--- src/rtl/range_sequencer.sv ---
// Sequencer that owns the range-finder controls: frames a gapped sample window with
// go/finish pulses, waits out the finder latency, captures the range and tracks errors.
module range_sequencer #(
  parameter int WIDTH      = 10,
  parameter int CNT_W      = 8,
  parameter int RESULT_LAT = 1
) (
  input  logic             clock,
  input  logic             reset,
  input  logic             start,
  input  logic [CNT_W-1:0] win_len,
  input  logic             abort,
  input  logic             smp_valid,
  input  logic [WIDTH-1:0] smp_data,
  output logic [WIDTH-1:0] rf_data,
  output logic             rf_go,
  output logic             rf_finish,
  input  logic [WIDTH-1:0] rf_range,
  input  logic             rf_error,
  output logic             busy,
  output logic [WIDTH-1:0] result,
  output logic             result_valid,
  output logic             err
);

  localparam int LAT_W = (RESULT_LAT < 2) ? 1 : $clog2(RESULT_LAT + 1);

  typedef enum logic [2:0] {IDLE, FIRST, RUN, WAIT, DONE} state_t;

  state_t           state_reg, state_next;
  logic [CNT_W-1:0] remaining_reg, remaining_next;
  logic [LAT_W-1:0] lat_cnt_reg, lat_cnt_next;
  logic [WIDTH-1:0] rf_data_reg, rf_data_next;
  logic [WIDTH-1:0] result_reg, result_next;
  logic             rf_go_reg, rf_go_next;
  logic             rf_finish_reg, rf_finish_next;
  logic             result_valid_reg, result_valid_next;
  logic             err_reg, err_next;

  always_ff @(posedge clock) begin
    if (reset) begin
      state_reg        <= IDLE;
      remaining_reg    <= '0;
      lat_cnt_reg      <= '0;
      rf_data_reg      <= '0;
      result_reg       <= '0;
      rf_go_reg        <= 1'b0;
      rf_finish_reg    <= 1'b0;
      result_valid_reg <= 1'b0;
      err_reg          <= 1'b0;
    end else begin
      state_reg        <= state_next;
      remaining_reg    <= remaining_next;
      lat_cnt_reg      <= lat_cnt_next;
      rf_data_reg      <= rf_data_next;
      result_reg       <= result_next;
      rf_go_reg        <= rf_go_next;
      rf_finish_reg    <= rf_finish_next;
      result_valid_reg <= result_valid_next;
      err_reg          <= err_next;
    end
  end

  always_comb begin
    state_next        = state_reg;
    remaining_next    = remaining_reg;
    lat_cnt_next      = lat_cnt_reg;
    rf_data_next      = rf_data_reg;
    result_next       = result_reg;
    rf_go_next        = 1'b0;
    rf_finish_next    = 1'b0;
    result_valid_next = 1'b0;
    err_next          = err_reg;

    if (rf_error && state_reg != IDLE) err_next = 1'b1;

    case (state_reg)
      IDLE: begin
        if (start) begin
          if (win_len >= CNT_W'(2)) begin
            state_next     = FIRST;
            remaining_next = win_len;
            err_next       = 1'b0;
          end else begin
            err_next = 1'b1;
          end
        end
      end
      FIRST: begin
        if (abort) begin
          state_next = IDLE;
        end else if (smp_valid) begin
          rf_data_next   = smp_data;
          rf_go_next     = 1'b1;
          remaining_next = remaining_reg - CNT_W'(1);
          state_next     = RUN;
        end
      end
      RUN: begin
        // An aborted window is still closed with finish; DONE gives it one busy cycle.
        if (abort) begin
          rf_finish_next = 1'b1;
          state_next     = DONE;
        end else if (smp_valid) begin
          rf_data_next = smp_data;
          if (remaining_reg != '0) remaining_next = remaining_reg - CNT_W'(1);
          if (remaining_reg <= CNT_W'(1)) begin
            rf_finish_next = 1'b1;
            lat_cnt_next   = '0;
            state_next     = WAIT;
          end
        end
      end
      WAIT: begin
        if (abort) begin
          state_next = IDLE;
        end else if (lat_cnt_reg == LAT_W'(RESULT_LAT)) begin
          result_next       = rf_range;
          result_valid_next = 1'b1;
          state_next        = DONE;
        end else begin
          lat_cnt_next = lat_cnt_reg + LAT_W'(1);
        end
      end
      DONE:    state_next = IDLE;
      default: state_next = IDLE;
    endcase
  end

  assign rf_data      = rf_data_reg;
  assign rf_go        = rf_go_reg;
  assign rf_finish    = rf_finish_reg;
  assign result       = result_reg;
  assign result_valid = result_valid_reg;
  assign err          = err_reg;
  assign busy         = (state_reg != IDLE);

endmodule

--- config.mk ---
export PLATFORM = ihp-sg13g2
export DESIGN_NAME = range_sequencer
export DESIGN_NICKNAME = d
export VERILOG_FILES = /design/src/rtl/range_sequencer.sv
export SDC_FILE = /design/constraint.sdc
export NUM_CORES = 1
export LEC_CHECK = 0
export ABC_AREA = 1
export BUFFER_PORTS_ARGS = -buffer_cell sg13g2_buf_1
export CAP_MARGIN = 10
export CORE_MARGIN = 20
export CORE_UTILIZATION = 45
export CTS_CLUSTER_SIZE = 6
export DETAILED_ROUTE_END_ITERATION = 8
export MAX_ROUTING_LAYER = Metal4
export PLACE_DENSITY = 0.71
export SLEW_MARGIN = 20
export SYNTH_ARGS = -nofsm -noshare
export SYNTH_HDL_FRONTEND = slang
export SYNTH_SLANG_ARGS = --single-unit
export TNS_END_PERCENT = 20
--- constraint.sdc ---
create_clock -name clock -period 1.45 [get_ports clock]
set_clock_uncertainty 0.05 [all_clocks]
set_input_delay 0 -clock clock [delete_from_list [all_inputs] [get_ports clock]]
set_output_delay 0 -clock clock [all_outputs]
set_load 0.005 [all_outputs]
==> summary.txt, run 1 <==
STA
  • Hold Fails Final Rpt: 0
  • Max-fanout violation count: 0
  • Slew HR: 90.9%
  • Final min period: 1350 ps
  • Final setup viols: 0
  • Setup repair after global routing missed its margin: no
  • Count of final max-slew check failures: 0
  • FMAX: 0.743 GHz
  • Tcrit/Tclk final: 92.9%
  • Slew @ Worst Pin: 228 ps
  • Fin Setup TNS: 0 ps

Floorplan
  • Ports: 59
  • CORE AREA: 0.00726 mm²
  • Initial Util: 47.5%
  • Chip Height: 128 µm
  • Row count: 22
  • Die X: 128 µm
  • # Taps: 0
  • Die area: 0.0163 mm²

Placement
  • Placed cell areas: 0.00417 mm²
  • Port buffer count: 58
  • Post-detailed-placement half-perimeter wirelength: 5640 µm
  • RD Place Congestion: 0.642

Routing
  • DR vias/cell: 4.94
  • Vias: 1888
  • Post-route ant nets: 0
  • DR iter-0 viols: 85
  • DR pass1 iterations: 4
  • Post-route DRC: 0
  • Routed Wire Length: 7490 µm
  • Wire per inst: 19.6 µm

Critical path
  • Worst Setup SP: state_reg[0]
  • Reg-to-reg critical path endpoint: err
  • WS Path Type: reg -> reg
  • Launch point of the worst reg-to-reg path: state_reg[0]
  • Critical Path Sink: err
  • WP data required: 1510 ps
  • Critical-path top delay cell: dlygate4sd3_1
  • Crit path largest cell delay: 370 ps
  • Crit path launch type: register
  • Crit-path cells: nor2_2 -> nand2_2 -> nor2_1 -> buf_2 -> o21ai_1 -> a21oi_1 -> dlygate4sd3_1
  • Reg2Reg Depth: 7
  • Setup crit end kind: register
  • Arr. time, crit path: 1400 ps
  • Crit-path max FO: 6
  • R2r setup slk: 100 ps

Logic synthesis
  • Synth top area cells: dfrbpq_1, nand2_1, nor2_1, a21oi_1, o21ai_1
  • Synth area leader: dfrbpq_1
  • Syn Inst Count: 244
  • #FFs+latches synth: 36
  • Synth top area share: 51.1%
  • Synth Cell Area: 0.00345 mm²
  • Average size of a mapped cell: 14.1 µm²
  • Post-synth cell types: 24
  • Yosys warnings: 1
  • Register area share after synthesis: 51.1%

GRT
  • Grt total ovfl: 0
  • Largest net degree at the start of global routing: 9
  • First-pass GRT wire length: 12000 µm
  • Vias in the first global route: 1988
  • Initial antenna violation count: 0
  • Gr usage total: 9.28%

Worst hold path
  • Worst Hold Class: in -> reg
  • Hold Crit Start: win_len[6]

Clock tree
  • CTS H-tree lvls: 3
  • Clock Latency Late Sink: 220 ps
  • CTS Buf Count: 9
  • CTS tree: done
  • CTS sink cnt: 36
  • Clock Tree Root: buf_4
  • Post-CTS setup buffer count: 0
  • CTS max path bufs: 2
  • Worst-path clk slew: 40 ps

Finish
  • Most frequent cells in the layout: buf_1, nand2_1, dfrbpq_1, tiehi
  • Commonest non-fill, non-tap cell in the layout: buf_1
  • Ant. Diodes: 0
  • P&R area growth vs syn: 37.2%
  • Share of cells above drive strength 1: 5.76%
  • Final std cell area, no fill: 0.00473 mm²
  • # nets final: 414

Power
  • Pwr Density: 550 mW/mm²
  • VDD IR max: 11.0 mV
  • Pleak: 185 nW

Run
  • Max-cap violations: 0

Run status
  • Status: complete, no violations
synth_stat cells:
cell,count
inv_1,30
nand3b_1,2
nor2_2,3
nand3_1,12
nor4_1,1
nor2b_1,5
buf_2,1
nand2b_1,3
xor2_1,1
inv_4,2
nand2_1,39
nand2b_2,1
tiehi,1
nor2_1,35
a22oi_1,1
buf_4,1
nand2_2,4
nand4_1,1
a21oi_1,28
nor3_2,1
nor3_1,3
buf_1,5
o21ai_1,28
dfrbpq_1,36
how the worst min path moves through the flow:
stage                       end  slack [ps]  cells past startpoint
2_1_floorplan               err           3                      1
3_3_place_gp          result[2]         150                      3
3_5_place_dp         rf_data[7]         160                      3
4_1_cts        remaining_reg[6]          10                      5
5_1_grt        remaining_reg[6]          30                      5
6_report       remaining_reg[6]          10                      5
power by group:
group,total [W],internal (W),switching [W]
Sequential,0.00153,0.00148,0.0000492
Combinational,0.000601,0.000254,0.000347
Clock,0.000472,0.000235,0.000237
Total,0.00260,0.00197,0.000633
through the flow:
step	power, W	hold slack (ps)	worst slack [ps]	cells	util, %
after global placement	0.00209	153	219	344	57.3
after CTS	0.00261	13.0	36.4	382	65.1
after floorplan	0.00193	2.72	318	279	-
final	0.00260	14.9	103	382	65.1
after detailed placement	0.00209	155	126	344	57.3
after global routing	0.00275	31.1	13.5	382	65.1
cell families after synthesis:
| family | synth area share, % |
|---|---|
| and+or+nand+nor | 26.1 |
| AOI/OAI and AO/OA | 15.0 |
| buffers and inverters | 7.10 |
| DFF | 51.1 |
| xor gates and xnor gates | 0.421 |
| other | 0.210 |
routing by layer:
metal   track usage [%]  wire, µm  part of all wire (%)  up-vias
Metal1                -         -                     -     1049
Metal2             17.7      4220                    56      812
Metal3             9.86      3110                    42       27
Metal4            0.147       165                   2.2        0
Metal5                -         0                     0        -
final cells by class:
cell class	instances	area, µm²
fill	373	2530
sequential	36	1760
multi-input combinational	168	1440
timing repair buffer	97	933
tie	36	261
inverter	32	185
clock buffer	9	131
clock inverter	4	21.8
worst max-delay path, delay by kind of cell (launching register included):
family	cells	cell delay (ps)
AND/OR/NAND/NOR	3	340
buffers and inverters	2	490
flip-flops	1	230
AO/OA/AOI/OAI	2	120
timing repair:
action                     4_1_cts  5_1_grt
gates resized for setup          0        2
hold buffers                    25        0
hold endpoints to repair        27        0
setup endpoints to repair        0        1
No activity file was read; power rests on OpenSTA's default activity.
==> inputs of run 2 (changes only) <==
CTS_CLUSTER_SIZE = 7   (was 6)
clock period = 1.6 ns   (was 1.45 ns; I/O delays follow)
==> run 2 against run 1 <==
Combinational power fell by 14%. Global-route usage decreased by 0.18 points. Sequential share of layout area up 0.14 points. First-iteration DRC count rose by 2.4%. Wire length barely moved. Design area fell by 0.38%. Via count increased by 1.7%. Critical path depth is 1 lower.
==> summary.txt, run 2 (same netlist as run 1, synthesis figures left out) <==
Critical path
  • Worst Setup SP: state_reg[0]
  • Critical-path top delay cell: dlygate4sd3_1
  • Crit path largest cell delay: 370 ps (about the same)
  • Arr. time, crit path: 1440 ps (+40 ps)
  • Launch point of the worst reg-to-reg path: state_reg[0]
  • Crit-path cells: nor2_1 -> nand2_2 -> nor2_1 -> o21ai_1 -> a21oi_1 -> dlygate4sd3_1
  • R2r setup slk: 210 ps (+110 ps)
  • Crit-path max FO: 6 (unchanged)
  • Crit path launch type: register
  • Reg2Reg Depth: 6 (-1)
  • WP data required: 1650 ps (+140 ps)
  • Setup crit end kind: register
  • Most frequent CP cell: nor2_1
  • Reg-to-reg critical path endpoint: err
  • WS Path Type: reg -> reg

Finish
  • # nets final: 411 (-0.72%)
  • Share of cells above drive strength 1: 5.80% (+0.046 points)
  • Ant. Diodes: 0 (unchanged)
  • Most frequent cells in the layout: buf_1, nand2_1, dfrbpq_1, tiehi, nor2_1
  • P&R area growth vs syn: 36.7%
  • Final std cell area, no fill: 0.00471 mm² (-0.38%)
  • Commonest non-fill, non-tap cell in the layout: buf_1

Clock tree
  • Post-cts sizing count: 0 (unchanged)
  • CTS tree: done
  • CTS Hold Bufs: 25 (unchanged)
  • Clock Latency Late Sink: 220 ps (about the same)
  • CTS sink cnt: 36 (unchanged)
  • CTS H-tree lvls: 3 (unchanged)
  • CTS max path bufs: 2 (unchanged)
  • CTS Buf Count: 9 (unchanged)
  • Clock Tree Root: buf_4
  • Worst-path clk slew: 40 ps (about the same)
  • Post-CTS setup buffer count: 0 (unchanged)

STA
  • FMAX: 0.719 GHz (-3.1%)
  • Tcrit/Tclk final: 86.9% (-6.0 points)
  • Final min period: 1390 ps (+43.3 ps)
  • Slew @ Worst Pin: 211 ps (-16.9 ps)
  • Count of final max-slew check failures: 0 (unchanged)
  • Fin Setup TNS: 0 ps (unchanged)
  • Final setup viols: 0 (unchanged)
  • Slew HR: 91.6% (+0.68 points)
  • Max-fanout violation count: 0 (unchanged)
  • Hold Fails Final Rpt: 0 (unchanged)
  • Setup repair after global routing missed its margin: no

Routing
  • Routed Wire Length: 7490 µm (about the same)
  • DR pass1 iterations: 4 (unchanged)
  • DR vias/cell: 5.07 (+2.5%)
  • Metal3 wire len: 3040 µm (-2.2%)
  • Post-route ant nets: 0 (unchanged)
  • Vias: 1920 (+1.7%)
  • Post-route DRC: 0 (unchanged)
  • Metal2 Wirelength: 4170 µm (-1.0%)
  • WL Metal4: 275 µm (+67%)
  • Wire per inst: 19.8 µm (+0.81%)
  • DR iter-0 viols: 87 (+2.4%)

Floorplan
  • Row count: 22 (unchanged)
  • Initial Util: 47.5% (unchanged)
  • CORE AREA: 0.00726 mm² (unchanged)
  • # Taps: 0 (unchanged)
  • Ports: 59 (unchanged)
  • Chip Height: 128 µm (unchanged)
  • Die X: 128 µm (unchanged)
  • Die area: 0.0163 mm² (unchanged)

Worst hold path
  • Hold path endpoint: remaining_reg[6]
  • Worst Hold Depth: 5 (unchanged)
  • Worst Hold Class: in -> reg
  • Hold Crit Start: win_len[6]

Placement
  • RD Place Congestion: 0.628 (-2.1%)
  • Port buffer count: 58 (unchanged)
  • Placed cell areas: 0.00415 mm² (-0.30%)
  • Post-detailed-placement half-perimeter wirelength: 5630 µm (-0.21%)

Power
  • Pint: 0.00177 W (-10%)
  • Pwr Density: 497 mW/mm² (-9.6%)
  • Combinational cell fraction of total power: 22.1% (-1.0 points)
  • Sw Share: 24.3% (about the same)
  • Switch Pwr: 0.000570 W (-10%)
  • Clock power share: 18.2% (about the same)
  • Sequential Power Share: 59.7% (+1.0 points)
  • Pleak: 184 nW (-0.55%)
  • VDD IR max: 6.68 mV (-39%)

GRT
  • Largest net degree at the start of global routing: 9 (unchanged)
  • First-pass GRT wire length: 11600 µm (-3.0%)
  • Grt total ovfl: 0 (unchanged)
  • Vias in the first global route: 1910 (-3.9%)
  • Gr usage total: 9.11% (-0.18 points)
  • Initial antenna violation count: 0 (unchanged)

Run
  • Max-cap violations: 0 (unchanged)

Run status
  • Status: complete, no violations
run 2: power by group through the flow:
stage / clock (W) / combinational, W / sequential (W)
after floorplan: 0 / 0.000350 / 0.00140
after global placement: 0 / 0.000467 / 0.00141
after detailed placement: 0 / 0.000468 / 0.00141
after CTS: 0.000438 / 0.000512 / 0.00140
after global routing: 0.000471 / 0.000582 / 0.00141
final: 0.000426 / 0.000518 / 0.00140
run 2: final cells by class:
class	instances	area [µm²]
flip-flops and latches	36	1760
tie cells	36	261
inverters	32	185
repair buffers	94	918
multi-input cells	168	1430
clock inverters	4	21.8
clock buffers	9	131
fillers	380	2550
run 2: critical path, delay by kind of cell (launching register included):
kind	cells	cell delay (ps)
flops	1	230
buf+inv	1	370
simple gates	3	480
compound gates	2	160
run 2: worst max-delay path by stage:
stage                  endpoint  slack (ps)
2_1_floorplan  remaining_reg[7]         470
3_3_place_gp         rf_data[8]         280
3_5_place_dp         rf_data[7]         280
4_1_cts                     err         200
5_1_grt                     err          70
6_report                    err         210
run 2: metal layers:
metal	up-vias	GRT usage, %	share of wire [%]
Metal4	0	0	3.7
Metal1	1047	-	-
Metal3	55	9.48	41
Metal2	818	17.7	56
Metal5	-	-	0
run 2: metrics by stage:
stage	instances	hold WS [ps]	util [%]	setup slack, ps	total power [W]
after global routing	379	40.6	64.9	69.7	0.00246
after CTS	379	10.0	64.9	196	0.00235
after detailed placement	341	158	57.2	278	0.00188
after floorplan	279	2.72	-	468	0.00175
final	379	33.5	64.9	210	0.00234
after global placement	341	150	57.2	282	0.00188
==> inputs of run 3 (changes only) <==
ABC_AREA = 0   (was 1)
PLACE_DENSITY = 0.7   (was 0.71)
SKIP_CTS_REPAIR_TIMING = 1   (was default)
==> run 3 against run 2 <==
Sequential share of layout area decreased by 0.65 points. Design area increased by 1.8%. Count of clock-buffer cells in the layout unchanged. Synthesized cell count decreased by 3.3%. Sequential power decreased by 6%. Critical path depth increased by 1. Largest power group unchanged. Via count increased by 2.4%. Power decreased by 11%. Wire length increased by 5.3%. Hold slack got worse by 28 ps. Global-route usage decreased by 0.58 points. Setup slack got worse by 27 ps.
==> summary.txt, run 3 <==
Routing
  • DR iter-0 viols: 96 (+10%)
  • DR vias/cell: 5.27 (+4.0%)
  • Vias: 1966 (+2.4%)
  • Post-route ant nets: 0 (unchanged)
  • Routed Wire Length: 7890 µm (+5.3%)
  • Post-route DRC: 0 (unchanged)
  • WL Metal4: 104 µm (-62%)
  • Metal2 Wirelength: 4160 µm (-0.43%)
  • Wire per inst: 21.2 µm (+7.0%)
  • Metal3 wire len: 3630 µm (+19%)
  • DR pass1 iterations: 4 (unchanged)

GRT
  • Largest net degree at the start of global routing: 9 (unchanged)
  • Grt total ovfl: 0 (unchanged)
  • Vias in the first global route: 1995 (+4.5%)
  • First-pass GRT wire length: 11400 µm (-1.4%)
  • Initial antenna violation count: 0 (unchanged)
  • Gr usage total: 8.52% (-0.58 points)

Logic synthesis
  • Main synth FF type: dfrbpq_1
  • Yosys warnings: 1 (unchanged)
  • Register area share after synthesis: 49.0% (-2.1 points)
  • Post-synth cell types: 29 (+21%)
  • Synth top area cells: dfrbpq_1, nand2_1, a21oi_1, nor3_1, or4_2
  • Synth Cell Area: 0.00360 mm² (+4.3%)
  • Syn Inst Count: 236 (-3.3%)
  • Synth area leader: dfrbpq_1
  • Most common cell in the netlist: nand2_1
  • Average size of a mapped cell: 15.2 µm² (+7.8%)
  • #FFs+latches synth: 36 (unchanged)
  • Synth top area share: 49.0% (-2.1 points)
  • Top post-synthesis cells by count: nand2_1, a21oi_1, dfrbpq_1

Placement
  • RD Place Congestion: 0.618 (-1.7%)
  • Port buffer count: 58 (unchanged)
  • Post-detailed-placement half-perimeter wirelength: 5720 µm (+1.6%)

Clock tree
  • CTS tree: done
  • Clock Tree Root: buf_4
  • Worst-path clk slew: 40 ps (about the same)
  • Clock Latency Late Sink: 220 ps (about the same)
  • CTS Buf Count: 9 (unchanged)
  • CTS max path bufs: 2 (unchanged)
  • CTS H-tree lvls: 3 (unchanged)
  • CTS sink cnt: 36 (unchanged)

Finish
  • # nets final: 405 (-1.5%)
  • Commonest non-fill, non-tap cell in the layout: buf_1
  • Ant. Diodes: 0 (unchanged)
  • Final Util: 65.0% (+0.078 points)
  • Fillers: 397 (+4.5%)
  • Share of cells above drive strength 1: 6.17% (+0.36 points)
  • Most frequent cells in the layout: buf_1, nand2_1, a21oi_1, dfrbpq_1, tiehi
  • P&R area growth vs syn: 33.3%

Floorplan
  • CORE AREA: 0.00738 mm² (+1.6%)
  • Initial Util: 48.7% (+1.2 points)
  • Row count: 22 (unchanged)
  • Die X: 129 µm (+1.5%)
  • # Taps: 0 (unchanged)
  • Chip Height: 129 µm (+1.5%)
  • Die area: 0.0167 mm² (+2.9%)
  • Ports: 59 (unchanged)

Critical path
  • Reg2Reg Depth: 7 (+1)
  • Crit-path max FO: 8 (+2)
  • WS Path Type: reg -> reg
  • Crit path launch type: register
  • Most frequent CP cell: buf_1
  • R2r setup slk: 180 ps (-30 ps)
  • Setup crit end kind: register
  • WP data required: 1640 ps (about the same)
  • Critical-path top delay cell: nor3_1
  • Arr. time, crit path: 1460 ps (+20 ps)
  • Crit path largest cell delay: 260 ps (-110 ps)
  • Crit-path cells: buf_1 -> nor3_1 -> nand3_1 -> nand2b_2 -> buf_1 -> or3_2 -> a221oi_1

STA
  • Fin Setup TNS: 0 ps (unchanged)
  • Max-fanout violation count: 0 (unchanged)
  • Hold Fails Final Rpt: 0 (unchanged)
  • Final min period: 1420 ps (+27.3 ps)
  • Slew @ Worst Pin: 351 ps (+140 ps)
  • Setup repair after global routing missed its margin: no
  • FMAX: 0.706 GHz (-1.9%)
  • Tcrit/Tclk final: 88.6% (+1.7 points)
  • Count of final max-slew check failures: 0 (unchanged)
  • Slew HR: 86.0% (-5.6 points)
  • Final setup viols: 0 (unchanged)

Power
  • VDD IR max: 2.97 mV (-55%)
  • Pwr Density: 433 mW/mm² (-13%)
  • Pleak: 181 nW (-1.6%)

Run
  • Max-cap violations: 0 (unchanged)

Worst hold path
  • Worst Hold Depth: 3 (-2)
  • Worst Hold Class: in -> reg

Run status
  • Status: complete, no violations
-- run 3: cell types whose count changed after synthesis, moves of 9 or more --
cell / change
nor2_1: -19
o21ai_1: -18
nand3_1: -9
nor3_1: +12
inv_1: -22
-- run 3: cells by family (layout without fill, tap and decap cells) --
group	Yosys count	after routing	synth area share, %
xor gates and xnor gates	1	1	0.403
and+or+nand+nor	125	125	31.5
DFF	36	36	49.0
other	1	36	0.202
AOI/OAI and AO/OA	49	49	12.7
muxes	1	1	0.504
buffers and inverters	23	125	5.75
-- run 3: worst paths after layout --
| kind | endpoint | startpoint |
|---|---|---|
| max | remaining_reg[0] | state_reg[0] |
| min | rf_go | smp_valid |
| max reg2reg | remaining_reg[0] | state_reg[0] |
| min reg2reg | rf_data[4] | rf_data[4] |
-- run 3: final cells by class --
class	count	area, µm²	share of cell area, %
flip-flops and latches	36	1760	36.8
clock buffers	9	131	2.72
tie cells	36	261	5.45
multi-input cells	176	1620	33.8
repair buffers	104	956	19.9
inverters	8	43.5	0.908
clock inverters	4	21.8	0.454
-- run 3: report_power, final --
part	switching (W)	total [W]	internal, W
clock	0.000213	0.000427	0.000213
combinational	0.000179	0.000346	0.000167
sequential	0.0000264	0.00131	0.00128
total	0.000418	0.00208	0.00166
-- run 3: metrics by stage --
| step | area (µm²) | total power (W) | hold WS [ps] | setup WS, ps | instances |
|---|---|---|---|---|---|
| after floorplan | 3850 | 0.00155 | 53.2 | 358 | 271 |
| after global placement | 4290 | 0.00162 | 117 | 240 | 338 |
| after detailed placement | 4290 | 0.00163 | 121 | 199 | 338 |
| after CTS | 4440 | 0.00205 | -118 | 189 | 351 |
| after global routing | 4800 | 0.00217 | 11.3 | 46.3 | 373 |
| final | 4800 | 0.00208 | 5.31 | 183 | 373 |
-- run 3: per-layer routing --
layer | track usage (%) | part of all wire [%] | vias to the layer above
Metal1 | - | - | 1070
Metal4 | 0 | 1.3 | 0
Metal2 | 14.4 | 53 | 871
Metal5 | - | 0 | -
Metal3 | 10.6 | 46 | 25
-- run 3: critical path: cells and delay by family, from the launching register on --
family                 cells  cell delay [ps]
buffers and inverters      2              300
DFF                        1              240
AOI/OAI and AO/OA          1               60
and+or+nand+nor            4              620
